`src/rtl/clk_phase_pkg.sv`:
```
// Shared types and helpers for the parametrised bus-clock phase generator.
// Default parameter values, per-phase offset/fast-divider helpers and the clock bundle type.
package clk_phase_pkg;

    localparam int DEF_DIV      = 8;
    localparam int DEF_NUM_PH   = 4;
    localparam int DEF_FAST_MUL = 2;

    localparam int PH_OFS = DEF_DIV / DEF_NUM_PH;
    localparam int F      = DEF_DIV / DEF_FAST_MUL;

    // Field order matches the legacy [2:0] {fall, rise, lvl} packing.
    typedef struct packed {
        logic fall;
        logic rise;
        logic lvl;
    } clk_bundle_t;

    // High for the first half of a period of length 'period', delayed by 'ofs' ticks.
    function automatic logic wave_lvl(input int c, input int ofs, input int period);
        int d;
        d = (c - ofs) % period;
        if (d < 0) d = d + period;
        return (d < period / 2);
    endfunction

endpackage

```
`src/rtl/clk_edge_det.sv`:
```
// Registered level with one-cycle rise/fall strobes, updated only on ticks.
module clk_edge_det
    import clk_phase_pkg::*;
#(
    parameter logic RST_LVL = 1'b0
) (
    input  logic        main_clk,
    input  logic        main_rst,
    input  logic        tick,
    input  logic        nxt_lvl,
    output clk_bundle_t bundle
);

    always_ff @(posedge main_clk or negedge main_rst) begin
        if (!main_rst) begin
            bundle.lvl  <= RST_LVL;
            bundle.rise <= 1'b0;
            bundle.fall <= 1'b0;
        end else begin
            bundle.lvl  <= tick ? nxt_lvl : bundle.lvl;
            bundle.rise <= tick & nxt_lvl & ~bundle.lvl;
            bundle.fall <= tick & ~nxt_lvl & bundle.lvl;
        end
    end

endmodule

```
`src/rtl/clk_phase_gen.sv`:
```
// NUM_PH slow bus-clock phases plus a quadrature fast pair derived from a tick enable.
// Optional wait-state stretching is enabled with the CLK_PH_STRETCH_EN macro.
module clk_phase_gen
    import clk_phase_pkg::*;
#(
    parameter int DIV      = DEF_DIV,
    parameter int NUM_PH   = DEF_NUM_PH,
    parameter int FAST_MUL = DEF_FAST_MUL,
    parameter int CW       = 3
) (
    input  logic              main_clk,
    input  logic              main_rst,
    input  logic              ena_in,
    input  logic              resync_in,
`ifdef CLK_PH_STRETCH_EN
    input  logic              stretch_in,
`endif
    output logic [NUM_PH-1:0] ph_lvl,
    output logic [NUM_PH-1:0] ph_rise,
    output logic [NUM_PH-1:0] ph_fall,
    output logic [1:0]        fst_lvl,
    output logic [1:0]        fst_rise,
    output logic [1:0]        fst_fall,
    output logic [CW-1:0]     cnt_out
);

    localparam int PH_STEP = DIV / NUM_PH;
    localparam int FST_DIV = DIV / FAST_MUL;
    localparam logic [CW-1:0] LAST = CW'(DIV - 1);

    logic [CW-1:0]     cnt_p0;
    logic [CW-1:0]     cnt_nxt;
    logic              pend_p0;
    logic              hold;
    logic [NUM_PH-1:0] ph_nxt;
    logic [1:0]        fst_nxt;

    always_comb begin
        hold = 1'b0;
`ifdef CLK_PH_STRETCH_EN
        hold = stretch_in && (cnt_p0 == LAST);
`endif
        cnt_nxt = cnt_p0;
        if (ena_in) begin
            if (resync_in || pend_p0)
                cnt_nxt = '0;
            else if (hold)
                cnt_nxt = cnt_p0;
            else if (cnt_p0 == LAST)
                cnt_nxt = '0;
            else
                cnt_nxt = cnt_p0 + CW'(1);
        end
    end

    // Stage p0: tick counter and pending realign request.
    always_ff @(posedge main_clk or negedge main_rst) begin
        if (!main_rst) begin
            cnt_p0  <= '0;
            pend_p0 <= 1'b0;
        end else begin
            cnt_p0 <= cnt_nxt;
            if (ena_in)
                pend_p0 <= 1'b0;
            else if (resync_in)
                pend_p0 <= 1'b1;
        end
    end

    always_comb begin
        ph_nxt = '0;
        for (int k = 0; k < NUM_PH; k++)
            ph_nxt[k] = wave_lvl(int'(cnt_nxt), k * PH_STEP, DIV);
        fst_nxt[0] = wave_lvl(int'(cnt_nxt), 0, FST_DIV);
        fst_nxt[1] = wave_lvl(int'(cnt_nxt), FST_DIV / 4, FST_DIV);
    end

    // Levels are evaluated on the next count so they move on the same edge as cnt_out.
    genvar k;
    generate
        for (k = 0; k < NUM_PH; k++) begin : g_ph
            clk_bundle_t b;
            clk_edge_det #(.RST_LVL(wave_lvl(0, k * PH_STEP, DIV))) u_det (
                .main_clk (main_clk),
                .main_rst (main_rst),
                .tick     (ena_in),
                .nxt_lvl  (ph_nxt[k]),
                .bundle   (b)
            );
            assign ph_lvl[k]  = b.lvl;
            assign ph_rise[k] = b.rise;
            assign ph_fall[k] = b.fall;
        end
        for (k = 0; k < 2; k++) begin : g_fst
            clk_bundle_t b;
            clk_edge_det #(.RST_LVL(wave_lvl(0, k * (FST_DIV / 4), FST_DIV))) u_det (
                .main_clk (main_clk),
                .main_rst (main_rst),
                .tick     (ena_in),
                .nxt_lvl  (fst_nxt[k]),
                .bundle   (b)
            );
            assign fst_lvl[k]  = b.lvl;
            assign fst_rise[k] = b.rise;
            assign fst_fall[k] = b.fall;
        end
    endgenerate

    assign cnt_out = cnt_p0;

endmodule

```
`config.mk`:
```
export PLATFORM = asap7
export DESIGN_NAME = clk_phase_gen
export DESIGN_NICKNAME = d
export VERILOG_FILES = /design/src/rtl/clk_phase_pkg.sv /design/src/rtl/clk_edge_det.sv /design/src/rtl/clk_phase_gen.sv
export SDC_FILE = /design/constraint.sdc
export NUM_CORES = 1
export LEC_CHECK = 0
export ABC_AREA = 1
export BUFFER_PORTS_ARGS = -buffer_cell BUFx2_ASAP7_75t_R
export CORE_MARGIN = 1
export CORE_UTILIZATION = 23
export CORNER = WC
export CTS_BUF_LIST = BUFx4_ASAP7_75t_R BUFx8_ASAP7_75t_R
export DETAILED_ROUTE_END_ITERATION = 6
export GPL_ROUTABILITY_DRIVEN = 1
export PLACE_DENSITY_LB_ADDON = 0.1
export SLEW_MARGIN = 10
export SYNTH_ARGS = -nofsm -noshare
export SYNTH_HDL_FRONTEND = slang
export SYNTH_SLANG_ARGS = --single-unit
```
`constraint.sdc`:
```
# times in ps, capacitances in fF
create_clock -name main_clk -period 430 [get_ports main_clk]
set_input_delay 21.5 -clock main_clk [delete_from_list [all_inputs] [get_ports main_clk]]
set_output_delay 21.5 -clock main_clk [all_outputs]
set_load 0.5 [all_outputs]
```
==> summary.txt, run 1 <==
Status
  – Status: finished, final reports clean

Global routing
  – GR Overflow Total: 0
  – Global-route wire length before repair: 426 microns
  – Largest net degree at the start of global routing: 20
  – Vias in the first global route: 897
  – Total GRT Usage: 3.472%

Drt
  – Total wire length: 261 microns
  – M4 Routed Length: 28 microns
  – Routed M3 length: 118 microns
  – DRT iter0 DRCs: 16
  – Drc violations: 0
  – Highest routed metal layer: M5
  – Vias/cell: 4.500
  – Vias: 936
  – DR WL/cell: 1.255 microns
  – Post-DRT Antenna Nets: 0
  – Wire length on M2: 102 microns
  – 1st-pass router iterations: 2

Timing
  – RSZ-0062 raised after global routing: no
  – Post-layout minimum cycle time: 378.7 ps
  – Final Hold Viols: 0
  – Worst Skew: 3.698 ps
  – Hold_ws: 1.927 ps
  – Final period util: 88.08%
  – Worst Tran Pin Value: 134.3 ps
  – FMAX: 2640 MHz
  – Setup tns final: 0 ps
  – Max-slew violation count: 0
  – Final setup vio count: 0
  – Slew Limit Headroom: 58.02%

Finish
  – Proportion of layout cells with a drive suffix above 1: 30.67%
  – Final Instance Area: 19.79 sq um
  – Final net count: 155
  – ANT cells: 0
  – Layout Utilization: 31.62%
  – Synthesis-to-layout area growth: 33.04%

Placement
  – Placed standard-cell area: 18.87 sq um
  – Port buffer count: 24
  – Gpl congestion: 0.4785
  – DP HPWL: 192.4 microns

Synthesis
  – Sequential share of the synthesized area: 56.08%
  – Most instantiated cells after synthesis: DFFASRHQNx1, INVx1, NOR2x1
  – Synth warn: 1
  – Top_reg_cell synth: DFFASRHQNx1
  – Asr flop ratio synth: 100.0%
  – Yosys top cell by area: DFFASRHQNx1
  – Distinct cells, synth: 19
  – Seq cells post-synth: 22
  – Top-area cell type share of the netlist area: 56.08%
  – Mean Syn Cell Area: 0.1518 sq um
  – Post-synthesis cell count: 98
  – Top post-synthesis cells by area: DFFASRHQNx1, NOR2x1, INVx1
  – Cell Area, Synth: 14.87 sq um

Die
  – I/O pin total: 25
  – Standard-cell row count: 29
  – Initial cell density of the core: 23.77%
  – Core area: 62.58 sq um
  – Die height: 10.04 microns
  – Die area: 100.8 sq um
  – DIE WIDTH: 10.04 microns

Setup path
  – Setup crit start kind: flip-flop
  – Crit path required time: 501 ps
  – Arrival time at the worst endpoint: 450 ps
  – Crit Path Max Fanout: 8
  – Crit Path Class: flip-flop to flip-flop
  – Crit. End Element: flip-flop

Clocking
  – Source-to-sink clock delay at the later pin of the worst-skew pair: 76 ps
  – Root buffer cell: BUFx4
  – Max clock buf depth: 2
  – Clock transition at path regs: 37 ps
  – H-tree depth: 1
  – Clock Sinks: 22
  – CTS tree: done
  – CTS buffer count: 3

Power and ir drop
  – P_leak: 188.7 nW
  – P per Cell Area: 4397 mW/mm^2
  – VDD IR max: 0.9528 mV

Worst hold path
  – Worst hold path type: input port to async pin

Flow run
  – MaxCap Viol Count: 0
-- path summary, 6_finish.rpt --
kind / from / endpoint / slack (ps) / depth (start not counted)
max in group asynchronous: main_rst / g_ph[0].u_det.bundle[1] / 318 / 5
setup reg to reg: cnt_out[1] / g_ph[3].u_det.bundle[1] / 51 / 6
hold / removal: main_rst / g_ph[3].u_det.bundle[0] / 2 / 4
setup / recovery: cnt_out[1] / g_ph[3].u_det.bundle[1] / 51 / 6
hold reg to reg: g_ph[2].u_det.bundle[0] / g_ph[2].u_det.bundle[0] / 83 / 1
min in group main_clk: ena_in / g_fst[0].u_det.bundle[1] / 12 / 3
-- what timing repair did --
action	4_1_cts	5_1_grt
endpoints found under the hold margin	25	0
gates resized for setup	0	0
setup buffers	0	0
hold buffers	6	0
endpoints found under the setup margin	0	0
-- sequential cells by signal, indices dropped and copies added (netlist names) --
| name | count |
|---|---|
| cnt_out | 3 |
| pend_p0 | 1 |
| g_fst.u_det.bundle | 6 |
| g_ph.u_det.bundle | 12 |
-- cell type report --
cell class                 count  area (sq um)
fill                         310         42.79
sequential                    22         8.340
multi-input combinational     47         4.972
timing repair buffer          31         2.260
tap                           58         1.691
inverter                      24         1.079
tie                           22        0.9623
clock buffer                   4        0.4811
-- report_power, final --
group          total [mW]  internal (mW)  switching [mW]
sequential         0.0378         0.0352         0.00256
clock              0.0308         0.0160          0.0148
combinational      0.0183        0.00796          0.0102
total              0.0870         0.0592          0.0276
-- through the flow --
step | total power, mW | setup WS (ps) | cells
6_report | 0.08700 | 51.25 | 208
5_1_grt | 0.09087 | 32.03 | 208
4_1_cts | 0.08824 | 47.54 | 208
3_5_place_dp | 0.05669 | 52.27 | 198
3_3_place_gp | 0.05665 | 60.70 | 198
2_1_floorplan | 0.05179 | 98.33 | 119
-- cell families after synthesis --
family | share of synthesized area (%)
compound gates | 11.37
xor+xnor | 3.235
buf+inv | 10.20
flops | 56.08
other cells | 0.2941
simple gates | 18.82
-- worst max-delay path, stage by stage (launching register included) --
cell	delay (ps)
DFFASRHQNx1	135
NOR2x2	43
AND2x2	40
OAI21x1	61
AOI21x1	31
OAI21x1	40
NOR2x1	24
-- layout by cell type (no fill, tap or decap) --
| cell type | netlist | final |
|---|---|---|
| AND2x2 | 1 | 1 |
| AND3x1 | 4 | 4 |
| AO21x1 | 1 | 1 |
| AO22x1 | 1 | 1 |
| AOI21x1 | 4 | 4 |
| BUFx2 | 2 | 31 |
| BUFx4 | 0 | 3 |
| BUFx8 | 0 | 1 |
| DFFASRHQNx1 | 22 | 22 |
| INVx1 | 22 | 22 |
| INVx2 | 2 | 2 |
| NAND2x1 | 8 | 8 |
| NOR2x1 | 14 | 14 |
| NOR2x2 | 1 | 1 |
| NOR3x2 | 1 | 1 |
| OA21x2 | 3 | 3 |
| OAI21x1 | 6 | 6 |
| TIEHIx1 | 1 | 22 |
| XNOR2x2 | 1 | 1 |
| XOR2x2 | 2 | 2 |
-- metal layers --
metal | track usage, % | up-vias
M5 | 1.787 | 0
M7 | 0 | -
M6 | 0 | 0
M2 | 7.246 | 506
M4 | 1.796 | 17
M1 | - | 367
M3 | 6.317 | 46
(Power assumes the default switching activity.)
==> run 2, diff against run 1 <==
Settings changed: GPL_TIMING_DRIVEN from default to 0.
==> run 2 against run 1 <==
Critical path depth is 1 higher. First-iteration DRC count is 110% higher. Total power is 0.91% higher. Clock power is 1% lower. Global-route usage hardly changed. Sequential power is 3% lower. Final cell count is 0.96% higher. Clock-buffer cell count stayed put. Via count is 2.6% lower. Register-to-register slack better by 28 ps. Utilization is 0.47 points higher. Highest routed layer unchanged. Largest power group unchanged. Clock skew is 0.14 ps higher.
==> summary.txt, run 2 (synthesized netlist as in run 1, its figures left out) <==
Status
  – Status: finished, final reports clean (unchanged)

Finish
  – Most frequent cells in the layout: BUFx2, INVx1, DFFASRHQNx1, TIEHIx1, NOR2x1 (unchanged)
  – Area of the multi-input gates: 4.972 sq um (unchanged)
  – ANT cells: 0 (unchanged)
  – Most flop-heavy register: g_ph.u_det.bundle (unchanged)
  – Reg area: 8.340 sq um (unchanged)
  – Synthesis-to-layout area growth: 35.00% (was 33.04%)
  – Most common cell after layout, fill and taps aside: BUFx2 (unchanged)
  – Number of flip-flops in the largest register: 12 (unchanged)
  – Final net count: 157 (was 155)
  – FILL cells: 323 (was 310)
  – Proportion of layout cells with a drive suffix above 1: 31.58% (was 30.67%)
  – Final Instance Area: 20.08 sq um (was 19.79 sq um)

Flow run
  – MaxCap Viol Count: 0 (unchanged)

Global routing
  – GR Overflow Total: 0 (unchanged)
  – Largest net degree at the start of global routing: 20 (unchanged)
  – Vias in the first global route: 901 (was 897)
  – Total GRT Usage: 3.501% (was 3.472%)
  – Global-route wire length before repair: 428 microns (was 426 microns)

Timing
  – Final period util: 81.63% (was 88.08%)
  – Max-slew violation count: 0 (unchanged)
  – Final setup vio count: 0 (unchanged)
  – Setup tns final: 0 ps (unchanged)
  – RSZ-0062 raised after global routing: no (unchanged)
  – FMAX: 2849 MHz (was 2640 MHz)
  – Final Hold Viols: 0 (unchanged)
  – Post-layout minimum cycle time: 351.0 ps (was 378.7 ps)
  – Worst Tran Pin Value: 131.1 ps (was 134.3 ps)
  – Worst Skew: 3.842 ps (was 3.698 ps)
  – Slew Limit Headroom: 59.02% (was 58.02%)

Clocking
  – H-tree depth: 1 (unchanged)
  – Post-cts sizing count: 0 (unchanged)
  – Root buffer cell: BUFx4 (unchanged)
  – CTS tree: done (unchanged)
  – Clock transition at path regs: 37 ps (about the same)
  – CTS buffer count: 3 (unchanged)
  – Max clock buf depth: 2 (unchanged)
  – Clock Sinks: 22 (unchanged)
  – Source-to-sink clock delay at the later pin of the worst-skew pair: 75 ps (was 76 ps)

Setup path
  – Crit path required time: 478 ps (was 501 ps)
  – Critical path origin: cnt_out[1] (unchanged)
  – Crit Path Class: flip-flop to flip-flop (unchanged)
  – Crit Path Max Fanout: 8 (unchanged)
  – Setup crit start kind: flip-flop (unchanged)
  – Crit. End Element: flip-flop (unchanged)
  – RR Startpoint: cnt_out[1] (unchanged)
  – Arrival time at the worst endpoint: 399 ps (was 450 ps)

Die
  – Core area: 62.58 sq um (unchanged)
  – DIE WIDTH: 10.04 microns (unchanged)
  – Die area: 100.8 sq um (unchanged)
  – Standard-cell row count: 29 (unchanged)
  – Die height: 10.04 microns (unchanged)
  – I/O pin total: 25 (unchanged)
  – Initial cell density of the core: 23.77% (unchanged)

Drt
  – 1st-pass router iterations: 2 (unchanged)
  – Drc violations: 0 (unchanged)
  – Vias: 912 (was 936)
  – Highest routed metal layer: M5 (unchanged)
  – DR WL/cell: 1.210 microns (was 1.255 microns)
  – Total wire length: 254 microns (was 261 microns)
  – DRT iter0 DRCs: 33 (was 16)
  – Post-DRT Antenna Nets: 0 (unchanged)
  – Wire length on M2: 106 microns (was 102 microns)
  – M4 Routed Length: 17 microns (was 28 microns)
  – Routed M3 length: 119 microns (was 118 microns)
  – Vias/cell: 4.343 (was 4.500)

Power and ir drop
  – P_leak: 196.1 nW (was 188.7 nW)
  – VDD IR max: 1.132 mV (was 0.9528 mV)
  – P per Cell Area: 4373 mW/mm^2 (was 4397 mW/mm^2)
  – Pwr Total: 0.08779 mW (was 0.08700 mW)

Placement
  – Gpl congestion: 0.4828 (was 0.4785)
  – Port buffer count: 24 (unchanged)
  – Placed standard-cell area: 19.23 sq um (was 18.87 sq um)
  – DP HPWL: 185.7 microns (was 192.4 microns)

Worst hold path
  – Worst hold path type: input port to async pin (unchanged)
-- run 2: cell count changes in the layout (fill, tap and decap cells not counted) --
cell and delta:
BUFx6f +2
-- run 2: layout make-up --
cell class                 instances  area share (%)
timing repair buffer              29           10.53
multi-input combinational         47           24.76
inverter                          24           5.374
tap                               58           8.424
tie                               22           4.793
sequential                        22           41.54
buffer                             4           2.179
clock buffer                       4           2.397
-- run 2: layer usage --
layer	up-vias	GRT usage, %
M3	30	6.662
M6	0	0
M2	495	7.359
M5	0	1.745
M1	370	-
M7	-	0
M4	17	1.429
-- run 2: critical path: stages (launching register included) --
cell and delay (ps):
DFFASRHQNx1 97, BUFx6f 40, NOR2x2 21, AND2x2 33
OAI21x1 42, AOI21x1 32, OAI21x1 31, NAND2x1 24
-- run 2: path summary, 6_finish.rpt --
check | end | slack, ps | cells past startpoint
max in group asynchronous | g_ph[0].u_det.bundle[1] | 319 | 5
hold reg to reg | g_ph[2].u_det.bundle[0] | 83 | 1
setup / recovery | g_ph[1].u_det.bundle[0] | 79 | 7
hold / removal | g_fst[0].u_det.bundle[0] | 1 | 4
min in group main_clk | cnt_out[1] | 9 | 3
setup reg to reg | g_ph[1].u_det.bundle[0] | 79 | 7
-- run 2: power by group --
part | switching [mW] | internal [mW]
sequential | 0.00154 | 0.0352
combinational | 0.0114 | 0.00903
clock | 0.0144 | 0.0160
total | 0.0274 | 0.0602
-- run 2: timing repair --
item                       CTS  global route
hold endpoints to repair    23             0
hold buffers                 5             0
setup buffers                0             0
setup endpoints to repair    0             0
-- run 2: through the flow --
stage | hold WS, ps | setup slack, ps | utilization [%] | std cells
2_1_floorplan | -21.34 | 98.33 | - | 119
3_3_place_gp | 56.99 | 78.43 | 30.73 | 201
3_5_place_dp | 58.13 | 76.83 | 30.73 | 201
4_1_cts | 1.735 | 73.47 | 32.08 | 210
5_1_grt | 2.276 | 57.00 | 32.08 | 210
6_report | 1.464 | 79.00 | 32.08 | 210
==> run 3, diff against run 2 <==
Settings changed: ABC_AREA 1 to 0.
Clock period 430 ps to 350 ps, I/O delays scaled along.
==> run 3 against run 2 <==
The flow now finishes with violations (negative hold slack). Largest cell class unchanged. Die area decreased by 6.3%. Area after synthesis decreased by 7.8%. Largest power group unchanged. Highest routed layer unchanged. Final cell count decreased by 7.1%. Routed wire length decreased by 2.4%. Utilization increased by 0.26 points. Worst setup slack got worse by 67 ps. Register-to-register slack got worse by 67 ps.
==> summary.txt, run 3 <==
Timing
  – FMAX: 2961 MHz (was 2849 MHz)
  – RSZ-0062 raised after global routing: no (unchanged)
  – Slew Limit Headroom: 59.02% (about the same)
  – Worst Tran Pin Value: 131.2 ps (was 131.1 ps)
  – Final setup vio count: 0 (unchanged)
  – Final Hold Viols: 3 (was 0)
  – Max-slew violation count: 0 (unchanged)
  – Final period util: 96.49% (was 81.63%)
  – Setup tns final: 0 ps (unchanged)
  – Post-layout minimum cycle time: 337.7 ps (was 351.0 ps)
  – Setup WS post-layout: 12.30 ps (was 79.00 ps)
  – Hold_ws: -1.240 ps (was 1.464 ps)
  – Worst Skew: 4.027 ps (was 3.842 ps)

Finish
  – Most frequent cells in the layout: BUFx2, INVx1, DFFASRHQNx1, TIEHIx1, AND3x1 (was BUFx2, INVx1, DFFASRHQNx1, TIEHIx1, NOR2x1)
  – Number of flip-flops in the largest register: 12 (unchanged)
  – Proportion of layout cells with a drive suffix above 1: 35.97% (was 31.58%)
  – Final net count: 145 (was 157)
  – FILL cells: 298 (was 323)
  – Synthesis-to-layout area growth: 36.81% (was 35.00%)
  – Reg area: 8.340 sq um (unchanged)
  – Most common cell after layout, fill and taps aside: BUFx2 (unchanged)
  – Area of the multi-input gates: 3.747 sq um (was 4.972 sq um)
  – Most flop-heavy register: g_ph.u_det.bundle (unchanged)
  – ANT cells: 0 (unchanged)

Clocking
  – Hold-fix buffers at CTS: 6 (was 5)
  – Clock Sinks: 22 (unchanged)
  – Number of buffers inserted by post-CTS setup repair: 0 (unchanged)
  – Max clock buf depth: 2 (unchanged)
  – CTS buffer count: 3 (unchanged)
  – Root buffer cell: BUFx4 (unchanged)
  – Source-to-sink clock delay at the later pin of the worst-skew pair: 74 ps (was 75 ps)
  – Clock transition at path regs: 35 ps (was 37 ps)
  – CTS tree: done (unchanged)
  – Post-cts sizing count: 0 (unchanged)
  – H-tree depth: 1 (unchanged)

Setup path
  – Crit. End Element: flip-flop (unchanged)
  – Crit Path Max Fanout: 7 (was 8)
  – Slowest stage delay, CP: 126 ps (was 97 ps)
  – Reg2reg end: g_ph[2].u_det.bundle[1] (was g_ph[1].u_det.bundle[0])
  – Crit Path Class: flip-flop to flip-flop (unchanged)
  – Worst-path cell chain: OA21x2, OR5x1, BUFx6f, NOR2x1 (was BUFx6f, NOR2x2, AND2x2, OAI21x1, AOI21x1, OAI21x1, NAND2x1)
  – Family with the most delay on the worst path: flip-flops (was compound AO/OA/AOI/OAI gates)
  – Reg2Reg Depth: 4 (was 7)
  – CP Buf/Inv Count: 1 (unchanged)
  – Crit path required time: 398 ps (was 478 ps)
  – R2r setup slk: 12 ps (was 79 ps)
  – Setup crit start kind: flip-flop (unchanged)
  – Critical path origin: cnt_out[0] (was cnt_out[1])
  – CP endpoint: g_ph[2].u_det.bundle[1] (was g_ph[1].u_det.bundle[0])
  – RR Startpoint: cnt_out[0] (was cnt_out[1])
  – Slowest cell on the critical path: DFFASRHQNx1 (unchanged)
  – CP Depth: 4 (was 7)
  – Arrival time at the worst endpoint: 386 ps (was 399 ps)

Drt
  – Post-DRT Antenna Nets: 0 (unchanged)
  – Vias: 918 (was 912)
  – Total wire length: 248 microns (was 254 microns)
  – M4 Routed Length: 16 microns (was 17 microns)
  – Highest routed metal layer: M5 (unchanged)
  – Vias/cell: 4.708 (was 4.343)
  – DRT iter0 DRCs: 12 (was 33)
  – 1st-pass router iterations: 2 (unchanged)
  – Drc violations: 0 (unchanged)
  – Routed M3 length: 118 microns (was 119 microns)
  – DR WL/cell: 1.272 microns (was 1.210 microns)
  – Wire length on M2: 103 microns (was 106 microns)

Die
  – I/O pin total: 25 (unchanged)
  – Core area: 57.97 sq um (was 62.58 sq um)
  – Standard-cell row count: 28 (was 29)
  – Initial cell density of the core: 23.64% (was 23.77%)
  – Die height: 9.719 microns (was 10.04 microns)
  – Die area: 94.46 sq um (was 100.8 sq um)
  – DIE WIDTH: 9.719 microns (was 10.04 microns)

Synthesis
  – Most instantiated cells after synthesis: INVx1, DFFASRHQNx1, AND3x1 (was DFFASRHQNx1, INVx1, NOR2x1)
  – Post-synthesis compound-gate area fraction: 11.49% (was 11.37%)
  – Distinct cells, synth: 24 (was 19)
  – Post-synthesis cell count: 85 (was 98)
  – Synth warn: 1 (unchanged)
  – Seq cells post-synth: 22 (unchanged)
  – Top_reg_cell synth: DFFASRHQNx1 (unchanged)
  – Top-area cell type share of the netlist area: 60.85% (was 56.08%)
  – Mean Syn Cell Area: 0.1612 sq um (was 0.1518 sq um)
  – Asr flop ratio synth: 100.0% (unchanged)
  – Sequential share of the synthesized area: 60.85% (was 56.08%)
  – Cell Area, Synth: 13.71 sq um (was 14.87 sq um)
  – Simple-Gate Fraction of Synth Area: 13.51% (was 18.82%)
  – Largest family of logic cells by synthesized area: simple AND/OR/NAND/NOR gates (unchanged)
  – Top-count cell post-synth: INVx1
  – Yosys top cell by area: DFFASRHQNx1 (unchanged)
  – Adder-cell share of the synthesized area: 0% (unchanged)
  – Top post-synthesis cells by area: DFFASRHQNx1, INVx1, AND3x1 (was DFFASRHQNx1, NOR2x1, INVx1)
  – Xor and xnor area share after synthesis: 2.340% (was 3.235%)

Status
  – Violated checks: negative hold slack
  – Status: finished, violations left (was finished, final reports clean)

Placement
  – Gpl congestion: 0.4801 (was 0.4828)
  – Worst slack, placed: 15.52 ps (was 76.83 ps)
  – Port buffer count: 24 (unchanged)
  – DP HPWL: 179 microns (was 185.7 microns)

Global routing
  – Total GRT Usage: 3.378% (was 3.501%)
  – Vias in the first global route: 883 (was 901)
  – Largest net degree at the start of global routing: 20 (unchanged)
  – Global-route wire length before repair: 409 microns (was 428 microns)
  – GR Overflow Total: 0 (unchanged)

Power and ir drop
  – VDD IR max: 1.298 mV (was 1.132 mV)
  – P per Cell Area: 4966 mW/mm^2 (was 4373 mW/mm^2)
  – P_leak: 182.4 nW (was 196.1 nW)
  – Pwr Total: 0.09312 mW (was 0.08779 mW)

Worst hold path
  – Worst hold path type: input port to async pin (unchanged)

Flow run
  – MaxCap Viol Count: 0 (unchanged)
## run 3: changes by cell type in the layout (fill, tap and decap cells not counted), sizes merged, moves of 3 or more
| cell | previous run | this run |
|---|---|---|
| OAI21 | 6 | 3 |
| NAND2 | 8 | 1 |
| AND3 | 4 | 7 |
| AOI21 | 4 | 0 |
| NOR2 | 15 | 3 |
## run 3: cells by family after synthesis
kind of cell           after synthesis
AND/OR/NAND/NOR                     19
buffers and inverters               28
other                                1
XOR/XNOR                             2
flip-flops                          22
AO/OA/AOI/OAI                       13
## run 3: how the worst min path moves through the flow
stage	start	endpoint	slack, ps	cells after the start
floorplan	main_rst	g_fst[0].u_det.bundle[0]	-25	0
global placement	main_rst	cnt_out[2]	52	1
detailed placement	main_rst	cnt_out[2]	53	1
CTS	main_rst	g_ph[3].u_det.bundle[0]	0.5	4
global route	main_rst	g_ph[3].u_det.bundle[0]	2	4
finish	main_rst	g_ph[3].u_det.bundle[0]	-1	4
## run 3: routing by layer
layer,GRT usage (%),vias to the layer above
M1,-,347
M2,7.288,505
M3,6.505,51
M4,1.181,15
M5,1.539,0
M6,0,0
M7,0,-
## run 3: power breakdown
part,internal (mW),leakage (nW),switching [mW]
registers,0.0421,45.3,0.00237
logic,0.00950,132,0.0103
clock network,0.0122,4.95,0.0166
total,0.0637,182,0.0292
## run 3: final cells by class
type,instances,share of cell area [%]
plain buffers,4,2.722
well taps,56,8.709
inverters,24,5.677
repair buffers,30,11.66
tie cells,22,5.132
flip-flops and latches,22,44.48
multi-input cells,34,19.98
clock buffers,3,1.633
## run 3: tightest hold or removal path, delay by kind of cell
family	cells	cell delay (ps)
buffers and inverters	4	99
## run 3: metrics by stage
| stage | util (%) | cells | cell area [sq um] |
|---|---|---|---|
| floorplan | - | 106 | 14.62 |
| global placement | 31.06 | 186 | 18.01 |
| detailed placement | 31.06 | 186 | 18.01 |
| CTS | 32.34 | 195 | 18.75 |
| global route | 32.34 | 195 | 18.75 |
| finish | 32.34 | 195 | 18.75 |
